### src/rtl/johnson_phase_decoder.sv
// Johnson code decoder: binary phase, one-hot phase, sequence checking
// and revolution counting for a WIDTH-bit Johnson counter output.
module johnson_phase_decoder #(
  parameter int WIDTH = 4,
  parameter int PW    = $clog2(2*WIDTH),
  parameter int CW    = 8
) (
  input  logic                 Clock,
  input  logic                 Reset,
  input  logic [WIDTH-1:0]     Count_in,
  input  logic                 Error_clear,
  output logic [PW-1:0]        Phase_out,
  output logic [2*WIDTH-1:0]   Onehot_out,
  output logic                 Valid_out,
  output logic                 Seq_error,
  output logic                 Error_sticky,
  output logic                 Wrap_pulse,
  output logic [CW-1:0]        Wrap_count
);

  localparam int NS = 2*WIDTH;
  localparam logic [0:0] ACQUIRE = 1'b0;
  localparam logic [0:0] LOCKED  = 1'b1;
  localparam logic [PW-1:0] LAST = PW'(NS-1);

  logic [0:0]    state_q, state_d;
  logic [PW-1:0] phase_q, phase_d;
  logic [NS-1:0] onehot_q, onehot_d;
  logic          err_q, err_d;
  logic          sticky_q, sticky_d;
  logic          wrap_q, wrap_d;
  logic [CW-1:0] wcnt_q, wcnt_d;

  logic          code_ok;
  logic [PW-1:0] code_ph;
  logic [PW-1:0] succ;
  logic          is_hold;
  logic          is_step;
  logic [NS-1:0] oh_new;

  // Phase k<=N: low k bits set; phase N+k: high N-k bits set.
  function automatic logic [WIDTH-1:0] pattern(input int k);
    logic [WIDTH-1:0] ones;
    ones = '1;
    if (k <= WIDTH) return ~(ones << k);
    return ones << (k - WIDTH);
  endfunction

  always_comb begin
    code_ok = 1'b0;
    code_ph = '0;
    for (int k = 0; k < NS; k++) begin
      if (Count_in == pattern(k)) begin
        code_ok = 1'b1;
        code_ph = PW'(k);
      end
    end
  end

  always_comb begin
    succ    = (phase_q == LAST) ? '0
                                : phase_q + PW'(1);
    is_hold = code_ok && (code_ph == phase_q);
    is_step = code_ok && (code_ph == succ);
    oh_new  = NS'(1) << code_ph;
  end

  always_comb begin
    state_d  = state_q;
    phase_d  = phase_q;
    onehot_d = onehot_q;
    err_d    = 1'b0;
    wrap_d   = 1'b0;
    wcnt_d   = wcnt_q;
    if (state_q == ACQUIRE) begin
      if (code_ok) begin
        state_d  = LOCKED;
        phase_d  = code_ph;
        onehot_d = oh_new;
      end else begin
        err_d    = 1'b1;
        onehot_d = '0;
      end
    end else begin
      unique case (1'b1)
        is_hold: begin
          phase_d = phase_q;
        end
        is_step: begin
          phase_d  = code_ph;
          onehot_d = oh_new;
          if (phase_q == LAST) begin
            wrap_d = 1'b1;
            wcnt_d = wcnt_q + CW'(1);
          end
        end
        default: begin
          err_d    = 1'b1;
          state_d  = ACQUIRE;
          onehot_d = '0;
        end
      endcase
    end
    // A new error outranks a simultaneous clear.
    if (err_d)            sticky_d = 1'b1;
    else if (Error_clear) sticky_d = 1'b0;
    else                  sticky_d = sticky_q;
  end

  always_ff @(posedge Clock) begin
    if (Reset) begin
      state_q  <= ACQUIRE;
      phase_q  <= '0;
      onehot_q <= '0;
      err_q    <= 1'b0;
      sticky_q <= 1'b0;
      wrap_q   <= 1'b0;
      wcnt_q   <= '0;
    end else begin
      state_q  <= state_d;
      phase_q  <= phase_d;
      onehot_q <= onehot_d;
      err_q    <= err_d;
      sticky_q <= sticky_d;
      wrap_q   <= wrap_d;
      wcnt_q   <= wcnt_d;
    end
  end

  assign Phase_out    = phase_q;
  assign Onehot_out   = onehot_q;
  assign Valid_out    = (state_q == LOCKED);
  assign Seq_error    = err_q;
  assign Error_sticky = sticky_q;
  assign Wrap_pulse   = wrap_q;
  assign Wrap_count   = wcnt_q;

endmodule

### config.mk
export PLATFORM = asap7
export DESIGN_NAME = johnson_phase_decoder
export DESIGN_NICKNAME = d
export VERILOG_FILES = /design/src/rtl/johnson_phase_decoder.sv
export SDC_FILE = /design/constraint.sdc
export NUM_CORES = 1
export LEC_CHECK = 0
export ABC_AREA = 0
export BUFFER_PORTS_ARGS = -buffer_cell BUFx2_ASAP7_75t_R
export CELL_PAD_IN_SITES_DETAIL_PLACEMENT = 1
export CELL_PAD_IN_SITES_GLOBAL_PLACEMENT = 1
export CORE_AREA = 1 1 7.2 9
export CORNER = BC
export DETAILED_ROUTE_END_ITERATION = 12
export DIE_AREA = 0 0 8.2 10
export GPL_ROUTABILITY_DRIVEN = 0
export HOLD_SLACK_MARGIN = 10.0
export PLACE_DENSITY_LB_ADDON = 0.1
export SYNTH_ARGS = -nofsm -noshare
export SYNTH_HDL_FRONTEND = slang
export SYNTH_SLANG_ARGS = --single-unit
### constraint.sdc
# times in ps, capacitances in fF
create_clock -name Clock -period 300 [get_ports Clock]
set_clock_uncertainty 20 [all_clocks]
set_input_delay 60 -clock Clock [delete_from_list [all_inputs] [get_ports Clock]]
set_output_delay 60 -clock Clock [all_outputs]
set_load 1 [all_outputs]
==> results of run 1 <==
-- final cells by class --
cell class | instances | area share (%)
clock buffer | 4 | 1.91
inverter | 29 | 5.85
multi-input combinational | 103 | 45.6
sequential | 23 | 28.3
tap | 58 | 7.14
timing repair buffer | 35 | 11.1
-- through the flow --
step	cells	hold WS [ps]	util, %
after floorplan	164	17.2	-
after global placement	248	18.8	48.2
after detailed placement	248	19.0	48.2
after CTS	252	13.3	49.1
after global routing	252	12.5	49.1
final	252	13.5	49.1
-- metal layers --
metal,up-vias,global-route usage [%],routed length (um)
M4,16,1.88,21
M1,614,-,-
M3,57,14.7,215
M7,-,0,0
M2,781,12.0,150
M5,0,2.05,15
M6,0,0,0
-- power breakdown --
group / leakage (nW) / internal (W) / total, W / switching (W)
combinational: 11.0 / 0.0000250 / 0.0000505 / 0.0000256
clock: 0.359 / 0.0000363 / 0.0000725 / 0.0000362
sequential: 3.77 / 0.000119 / 0.000122 / 0.00000320
-- flip-flops by register name, summed over array words and instances, names as in the netlist --
signal / flops
Valid_out: 1
Error_sticky: 1
Phase_out: 3
Wrap_count: 8
Seq_error: 1
Onehot_out: 8
Wrap_pulse: 1
-- critical path, delay by kind of cell (launching register included) --
| family | cells | cell delay [ps] |
|---|---|---|
| simple gates | 4 | 117 |
| flops | 1 | 67 |
| compound gates | 2 | 43 |
| buf+inv | 1 | 14 |
-- synthesized netlist by cell type (all sizes together) --
library cell | n | share of area, %
OA211 | 5 | 2.9
OA33 | 1 | 0.73
OR5 | 1 | 0.59
BUF | 9 | 5.2
NAND3 | 1 | 0.80
OR3 | 6 | 2.7
AND3 | 9 | 4.0
AOI22 | 1 | 0.73
AOI211 | 1 | 0.88
NOR2 | 11 | 4.8
NAND2 | 5 | 2.2
AO32 | 8 | 4.7
OR2 | 6 | 2.8
AO33 | 1 | 0.73
AND2 | 13 | 5.7
OAI21 | 6 | 3.5
AND4 | 3 | 1.5
OA21 | 9 | 4.6
AOI21 | 1 | 0.59
XOR2 | 1 | 0.80
OR4 | 6 | 3.1
AO21 | 2 | 0.88
OAI22 | 1 | 0.73
INV | 29 | 6.9
XNOR2 | 5 | 4.1
DFFHQN | 23 | 34
-- kinds of logic (layout without fill, tap and decap cells) --
group | count (synthesis) | count (layout)
compound gates | 36 | 36
simple gates | 61 | 61
buf+inv | 38 | 68
xor+xnor | 6 | 6
flops | 23 | 23
-- how the worst max path moves through the flow --
stage          slack, ps            end  cells past startpoint
6_report              29  Wrap_count[7]                      7
2_1_floorplan         27  Wrap_count[7]                      9
3_3_place_gp           3  Wrap_count[7]                      8
4_1_cts               29  Wrap_count[7]                      7
5_1_grt               21  Wrap_count[7]                      7
3_5_place_dp           1  Wrap_count[7]                      8
==> summary.md, run 1 <==
The total core area is 48.2 sq um. Fill cells in the final layout number 354. The tool flagged a number of max-cap violations equal to 0. The first global-routing pass estimated 670 um of wire. The total standard cell area after synthesis is 19.9 sq um.

Setup repair after global routing left no endpoint under its margin. The worst register-to-register path begins at Phase_out[1]. The hold buffer count at cts is 0, and the maximum net fanout on the critical path is 8. The critical path required time is 308 ps, and the final clock period utilization by the worst path is 90.4%. Synthesis produced a netlist with a net count of 171. The first routing iteration left 42 violations. Summed over all cells, the static leakage comes to 15.1 nW. Synthesis handed over a netlist of 164 instances. Top achievable clock speed: 3.69 GHz. The dominant combinational cell family by area after synthesis was simple AND/OR/NAND/NOR gates.

The worst setup path is launched from a flip-flop. The synthesized area divided by synthesized cell count works out to 0.122 sq um. In this run the power density over the cells is 10400 nW/um^2.

After clock tree synthesis, the clock-pin slew on the worst setup and hold paths is 28 ps. For flop-to-flop paths, the worst setup slack is 29 ps. TritonCTS built the clock tree. Port buffering added 29 buffers. The detailed-route wire length was 403 um; the transition time of the tightest slew-check pin was 83.2 ps.

After legalization and detailed placement, the total HPWL measured 337 um. The logs give 0 ps for the summed negative setup slack over all endpoints and 19 for the maximum number of pins on one net before global-route repair. The clock sink count is 23, and the die width is 8.20 um. The tools report the start point of the critical path as Phase_out[1]. The worst setup slack after layout was 28.9 ps.

The count of antenna-violating nets left after detailed routing came out at 0. The finished cells cover 23.7 sq um. The critical path in this run is classified as reg -> reg. In this run, synthesis produced a sequential element count of 23. Once the floorplan was initialized, standard cells occupied 41.3% of the core.

For the number of max-slew violations in the final report, the log shows 0. The flow ran to the end, and the final reports show no timing, DRC or antenna violations. Cell with the largest stage delay on the worst path: DFFHQNx1_ASAP7_75t_R. The total number of yosys warnings is 1, and the clock network latency to the later pin of the worst-skew pair is 36 ps. Prior to clock tree synthesis, the placed netlist has a worst setup slack of 1.17 ps. Commonest non-fill, non-tap cell in the layout: BUFx2_ASAP7_75t_R. For the worst flop-to-flop path, the logic depth is 7.

The placed instances occupy a cell area of 23.2 sq um. The path class of the tightest hold or removal check is in -> reg. Data arrives at the worst endpoint at 280 ps. The total I/O pin count is 30.

The tools report the endpoint with the worst hold slack as Wrap_pulse. The logs give 1484 for the via count of the first global-routing pass and 1 for the maximum level of the CTS H-tree. Summing the areas of all xor and xnor instances in the mapped netlist gives 4.90% of the synthesized area. The tools report the number of antenna diodes as 0. For this run, the post-layout net count is 202. The run gives 29 as the number of standard-cell rows in the floorplan. The worst setup path is captured at a flip-flop. Global routing finished with a remaining overflow of 0. The mean routed wirelength per cell works out to 1.60 um. Counting along the longest clock path gives a buffer depth of 2. VDD sags by at most 2820 uV.

The final critical-path required period was 271 ps; the number of cells traversed by the worst hold path was 2. The detail-routed via count per cell is 5.83. The run gives 0 as the number of setup violations in the final report. The all-layer global routing usage was 6.39%. In the layout the commonest cells are BUFx2_ASAP7_75t_R (32), INVx1_ASAP7_75t_R (25), DFFHQNx1_ASAP7_75t_R (23).

The y dimension of the die was 10 um. Summing the areas of all compound-gate instances in the mapped netlist gives 21.0% of the synthesized area. The first detailed-routing pass took 2 iterations. The simple-gate share of the synthesized area works out to 28.3%. The total design power is 0.000245 W.

The number of DRC violations after detailed routing is 0, and the count of vias placed by the detailed router is 1468. The share of post-route cells with drive strength above 1 is 44.3%. The quantity of gates resized following cts came out at 0. Across the whole layout, storage elements account for 6.71 sq um.

CTS placed an instance of BUFx2_ASAP7_75t_R at the clock tree root. On the worst path, the slowest cell contributes a delay of 67 ps. The startpoint identified for the worst hold timing path is Reset. Post-CTS timing repair inserted 0 buffers for setup.

The register area share after synthesis came out at 33.7%. The multi-input combinational cells in the finished layout cover a total of 10.8 sq um. The netlist uses 37 different library cells.

The logs give 0 for the final number of hold-violating endpoints and 3 for the number of buffers created by CTS. Headroom to the max-slew limit came out at 74.0%. After Yosys synthesis, full adders, half adders and majority gates account for 0% of the synthesized area. Traced cell by cell, the critical path runs through INVx3, AND2x2, AO33x2, OR4x2, OR3x1, OAI21x1, AND3x2.

Die area: 82.0 sq um. The endpoint identified for the worst register-to-register timing path is Wrap_count[7]. The area growth from synthesis to layout is 18.8%.
Power figures use the tool's default switching activity.
==> run 2: changes to the inputs <==
==> constraint.sdc (replaced) <==
# times in ps, capacitances in fF
create_clock -name Clock -period 300 [get_ports Clock]
set_clock_uncertainty 20 [all_clocks]
set_input_delay 45 -clock Clock [delete_from_list [all_inputs] [get_ports Clock]]
set_output_delay 45 -clock Clock [all_outputs]
set_load 1 [all_outputs]
==> summary.md, run 2 (same netlist as run 1, synthesis figures left out) <==
Setup violations remaining at the end of the flow were counted as 0. The number of clock buffers added by TritonCTS is 3. After routing, the total negative slack on setup checks comes to 0 ps. 30 I/O pins were placed. The reg-to-reg critical path endpoint was Wrap_count[7]. The mean routed wirelength per cell came out at 1.64 um. Once detail routing completed, the nets flagged for antenna violations numbered 0. The detailed router put a total of 147 um of wire on M2. Setup repair after global routing left no endpoint under its margin. For this block, the routed nets add up to 411 um of wire.

VDD sags by at most 1960 uV. The maximum level of the CTS H-tree was 1. The tools report the worst max-slew margin expressed relative to the limit as 75.0%. The tools report the endpoint with the worst hold slack as Wrap_pulse.

The tools report the critical path required time as 308 ps. STA puts the critical path data arrival time at 270 ps. The worst hold path begins at Reset. The die covers 82.0 sq um. The tools report the detailed-placement wirelength estimate as 343 um. The top cell types in the final layout, fill and taps aside, are BUFx2_ASAP7_75t_R (34), INVx1_ASAP7_75t_R (25), DFFHQNx1_ASAP7_75t_R (23). The type of the most critical hold path is in -> reg. Total core area: 48.2 sq um. The number of max-slew violations in the final report is 0, and the number of buffers on the longest clock path is 2. At the pin with the least slew margin, the transition time is 80.0 ps. In this run the clock root is driven by a BUFx2_ASAP7_75t_R.

The final layout contains 200 nets. The repair_antennas step left the layout with diodes totalling 0. Together, buffers and inverters on the worst path number 0. The number of cells traversed by the worst hold path was 3.

The tree built by TritonCTS fans out to 23 sinks. The layout-stage area growth over the synthesis result was 17.8%. Worst reg2reg path depth: 6. The wire length of the first global-routing pass was 682 um; the worst slack at placement was 14.7 ps.

The run finished with clean final reports. The all-layer global routing usage is 6.48%, and the number of detailed-routing iterations run before antenna repair is 2. Grouping stages by cell kind, the critical path spends the most delay in simple AND/OR/NAND/NOR gates. Share of post-route cells with drive strength above 1: 43.8%.

The floorplan has 29 rows. The worst setup path is captured at a flip-flop. The worst setup slack after layout was 38.0 ps. Power spread over the standard cell area amounts to 10400 nW/um^2. Path type of the worst setup path: reg -> reg. The critical path goes through AND2x2, AO33x2, OR4x2, OR3x1, OAI21x1, AND3x2. For the via count of the first global-routing pass, the log shows 1535. Commonest non-fill, non-tap cell in the layout: BUFx2_ASAP7_75t_R. In the detailed route, the total length drawn on M3 is 231 um. The logs give 3.82 GHz for the top achievable clock speed and 1449 for the count of vias placed by the detailed router. The initial utilization of the core area, before any placement, comes to 41.3%. After detailed routing, the number of vias per cell comes to 5.80. Once the clock tree was built, the resizer swapped 0 gates to a different size. The completed layout was analyzed and its total power is 0.000244 W. Clock-pin slew was measured on the worst setup and hold paths at 28 ps. The worst register-to-register path has a setup slack of 38 ps. Buffers placed on the I/O ports in this run total 29. The final clock period utilization by the worst path was 87.3%; the max-cap violation count was 0. At the later pin of the worst-skew pair, clock insertion delay measures 35 ps. The slowest stage of the critical path belongs to the cell DFFHQNx1_ASAP7_75t_R. From left edge to right edge, the die measures 8.20 um. After detailed routing, the number of remaining DRC violations is 0. Number of violations reported at the end of detailed-routing iteration 0: 9. TritonCTS built the clock tree. The tools report the startpoint of the worst register-to-register path as Phase_out[0].

STA classifies the critical path startpoint as a flip-flop. The routed length on M4 was 23 um; the final critical-path required period was 262 ps. On the worst path, the slowest cell contributes a delay of 61 ps. Summed over all layers, the global routing overflow is 0.

The floorplan step set the die height to 10 um. The final number of hold-violating endpoints is 0. Of all nets on the critical path, the largest fanout is 8. Summed over all cells, the static leakage comes to 14.9 nW.

Entering global routing, the biggest net connects 19 pins.
## run 2: cell type report
class                      instances  area, sq um
fill                             345         24.7
multi-input combinational        103         10.8
sequential                        23         6.71
timing repair buffer              33         2.43
tap                               58         1.69
inverter                          29         1.39
clock buffer                       4        0.452
## run 2: worst max path at each step
| stage | start | to | slack [ps] | cells past startpoint |
|---|---|---|---|---|
| after floorplan | Count_in[3] | Wrap_count[7] | 42 | 9 |
| after global placement | Count_in[0] | Wrap_count[7] | 18 | 8 |
| after detailed placement | Count_in[1] | Wrap_count[7] | 15 | 8 |
| after CTS | Phase_out[0] | Wrap_count[7] | 37 | 6 |
| after global routing | Phase_out[0] | Wrap_count[7] | 31 | 6 |
| final | Phase_out[0] | Wrap_count[7] | 38 | 6 |
## run 2: stage by stage
stage,instance area [sq um],instances,util [%],hold WS [ps]
global route,23.5,250,48.7,10.9
detailed placement,22.9,244,47.5,19.5
floorplan,19.9,164,-,17.2
finish,23.5,250,48.7,11.0
global placement,22.9,244,47.5,19.1
CTS,23.5,250,48.7,11.2
## run 2: tightest hold or removal path: cells and delay by family
family        cells  cell delay (ps)
buf+inv           2               26
simple gates      1                9
## run 2: where the power goes
part | switching (W) | total (W) | leakage, nW | internal, W
combinational | 0.0000260 | 0.0000502 | 10.8 | 0.0000241
clock | 0.0000359 | 0.0000722 | 0.359 | 0.0000363
sequential | 0.00000268 | 0.000122 | 3.77 | 0.000119
## run 2: what timing repair did
item,4_1_cts,5_1_grt
hold endpoints to repair,3,0
hold buffers,2,0
setup buffers,0,0
endpoints found under the setup margin,0,0
## run 2: per-layer routing
metal,GRT usage (%),vias to the layer above,part of all wire [%]
M7,0,-,0
M6,0,0,0
M5,1.63,0,2.2
M4,1.83,16,5.6
M3,15.5,54,56
M2,12.1,769,36
M1,-,610,-
==> run 3: changes to the inputs <==
Settings changed: CORE_AREA 1 1 7.2 9 to 1.2 1.2 7.4 9.2, DIE_AREA 0 0 8.2 10 to 0 0 8.6 10.4, PLACE_DENSITY set to 0.85, PLACE_DENSITY_LB_ADDON 0.1 to unset.
Clock period 300 ps to 290 ps, I/O delays scaled along.
==> summary.md, run 3 (same netlist as run 1, synthesis figures left out) <==
For the design area, the log shows 23.6 sq um. The post-CTS setup buffer count came out at 0. The final critical-path required period works out to 260 ps. Max-cap violations in this run came to 0. Entering global routing, the biggest net connects 19 pins.

The worst pin sits at a relative slew slack of 73.6%. The transition time of the tightest slew-check pin is 84.4 ps. The run gives 330 um as the detailed-placement wirelength estimate.

In this design, the stage delay of the slowest critical-path cell is 61 ps. OpenSTA, run right after detailed placement, puts the worst setup slack at 7.52 ps. The largest individual stage delay along the critical path comes from the cell DFFHQNx1_ASAP7_75t_R.

The y dimension of the die was 10.4 um. The worst setup path is launched from a flip-flop. Hold timing on the final database bottoms out at a slack of 13.8 ps. For flop-to-flop paths, the worst setup slack is 30 ps. The run gives 35 as the number of violations reported at the end of detailed-routing iteration 0. The critical path goes through AND2x2, AO33x2, OR4x2, OR3x1, OAI21x1, OA211x2. In the final layout, the share of cells above drive strength 1 is 44.6%. For the worst flop-to-flop path, the logic depth is 6.

Setup violations remaining at the end of the flow were counted as 0. The flow ran to the end, and the final reports show no timing, DRC or antenna violations. The die area came out at 89.4 sq um. Clock tree synthesis found a total of 23 sinks. The number of detailed-routing iterations run before antenna repair is 2, and the number of cells traversed by the worst hold path is 4.

After floorplanning, the core was divided into 29 placement rows. Number of max-slew violations in the final report: 0. The power per unit of standard cell area was 9880 nW/um^2; the clock slew at the register clock pins of the worst setup and hold paths was 28 ps. The reported leakage power is 15.0 nW, and the count of buffers from port buffering is 29.

The run gives 0 as the count of antenna-violating nets left after detailed routing. Leaving out fill and tap cells, the most frequent cell in the layout is BUFx2_ASAP7_75t_R. The worst setup path is of the reg -> reg kind.

Maximum level of the CTS H-tree: 1. Once the floorplan was initialized, standard cells occupied 41.3% of the core. The routed length on M3 is 214 um, and the die width is 8.60 um. After detailed routing, the M4 layer carries 20 um of wire.

After detailed routing, the number of remaining DRC violations is 0. At the later pin of the worst-skew pair, clock insertion delay measures 35 ps. Setup repair after global routing left no endpoint under its margin. The run gives 1460 as the via count of the first global-routing pass. The final number of hold-violating endpoints is 0, and the top achievable clock speed is 3.85 GHz. The final clock period utilization by the worst path works out to 89.6%. The run gives 673 um as the wire length of the first global-routing pass.

The worst-case vdd ir drop is 1740 uV, and the number of buffers created by CTS is 3. The worst path meets setup with 30.2 ps of slack. The tools report the total I/O pin count as 30.

Clock tree synthesis selected as its root buffer the cell BUFx2_ASAP7_75t_R. The maximum net fanout on the critical path came out at 8. The residual overflow from global routing is 0.

STA classifies the critical path endpoint as a flip-flop. On the critical path the largest part of the delay comes from simple AND/OR/NAND/NOR gates. The final layout contains 203 nets. The total core area was 48.2 sq um. The layout-stage area growth over the synthesis result was 18.2%; the endpoint arrival time on the critical path was 268 ps.

The routed design has 398 um of wire. The end-of-flow core utilization is 48.9%, and the number of buffers and inverters on the critical path is 0. Type of the most critical hold path: in -> reg.

The tools report the total cell area at the placement stage as 23.1 sq um. TritonCTS built the clock tree. The routed length on M2 is 152 um. Dividing the detail-routed wire length by the instance count gives 1.57 um. The logs give 1486 for the count of vias placed by the detailed router and 0 for the number of antenna diodes. The critical path required time was 298 ps. The summed negative setup slack over all endpoints is 0 ps. In the layout the commonest cells are BUFx2_ASAP7_75t_R (36), INVx1_ASAP7_75t_R (25), DFFHQNx1_ASAP7_75t_R (23). The total stage count of the critical path was 6. The all-layer global routing usage was 5.67%; the number of buffers on the longest clock path was 2.

The detail-routed via count per cell is 5.87.
## run 3: changes by cell type in the layout (fill, tap and decap cells not counted)
cell | previous run | this run
BUFx2_ASAP7_75t_R | 34 | 36
BUFx12_ASAP7_75t_R | 1 | 0
BUFx3_ASAP7_75t_R | 2 | 4
## run 3: worst paths after layout
path / from / endpoint
worst max-delay path: Phase_out[0] / Wrap_count[5]
worst min-delay path: Error_clear / Error_sticky
worst max register to register: Phase_out[0] / Wrap_count[5]
worst min register to register: Wrap_count[0] / Wrap_count[0]
## run 3: where the power goes
group | internal, W | switching (W) | total (W) | leakage (nW)
clock | 0.0000185 | 0.0000356 | 0.0000542 | 0.174
sequential | 0.000123 | 0.00000304 | 0.000126 | 3.77
combinational | 0.0000257 | 0.0000267 | 0.0000525 | 11.0
## run 3: cell type report
cell class | count | area (sq um)
Sequential cell | 23 | 6.71
Fill cell | 354 | 24.6
Inverter | 29 | 1.39
Tap cell | 58 | 1.69
Multi-Input combinational cell | 103 | 10.8
Timing Repair Buffer | 36 | 2.68
Clock buffer | 4 | 0.292
## run 3: through the flow
stage,cells,total power [W]
2_1_floorplan,164,0.000175
3_3_place_gp,246,0.000182
3_5_place_dp,246,0.000183
4_1_cts,253,0.000234
5_1_grt,253,0.000241
6_report,253,0.000233
## run 3: worst reg2reg max path, stage by stage (launching register included)
cell and delay, ps:
DFFHQNx1_ASAP7_75t_R 61, AND2x2_ASAP7_75t_R 27, AO33x2_ASAP7_75t_R 30, OR4x2_ASAP7_75t_R 38
OR3x1_ASAP7_75t_R 42, OAI21x1_ASAP7_75t_R 14, OA211x2_ASAP7_75t_R 21
## run 3: what timing repair did
action / 4_1_cts / 5_1_grt
hold endpoints to repair: 4 / 0
resized for setup: 0 / 0
hold buffers: 3 / 0
## run 3: layer usage
layer | global-route usage [%] | vias to the layer above | part of all wire, %
M1 | - | 616 | -
M2 | 11.7 | 792 | 38
M3 | 12.6 | 64 | 54
M4 | 1.12 | 14 | 5.0
M5 | 1.78 | 0 | 2.5
M6 | 0 | 0 | 0
M7 | 0 | - | 0
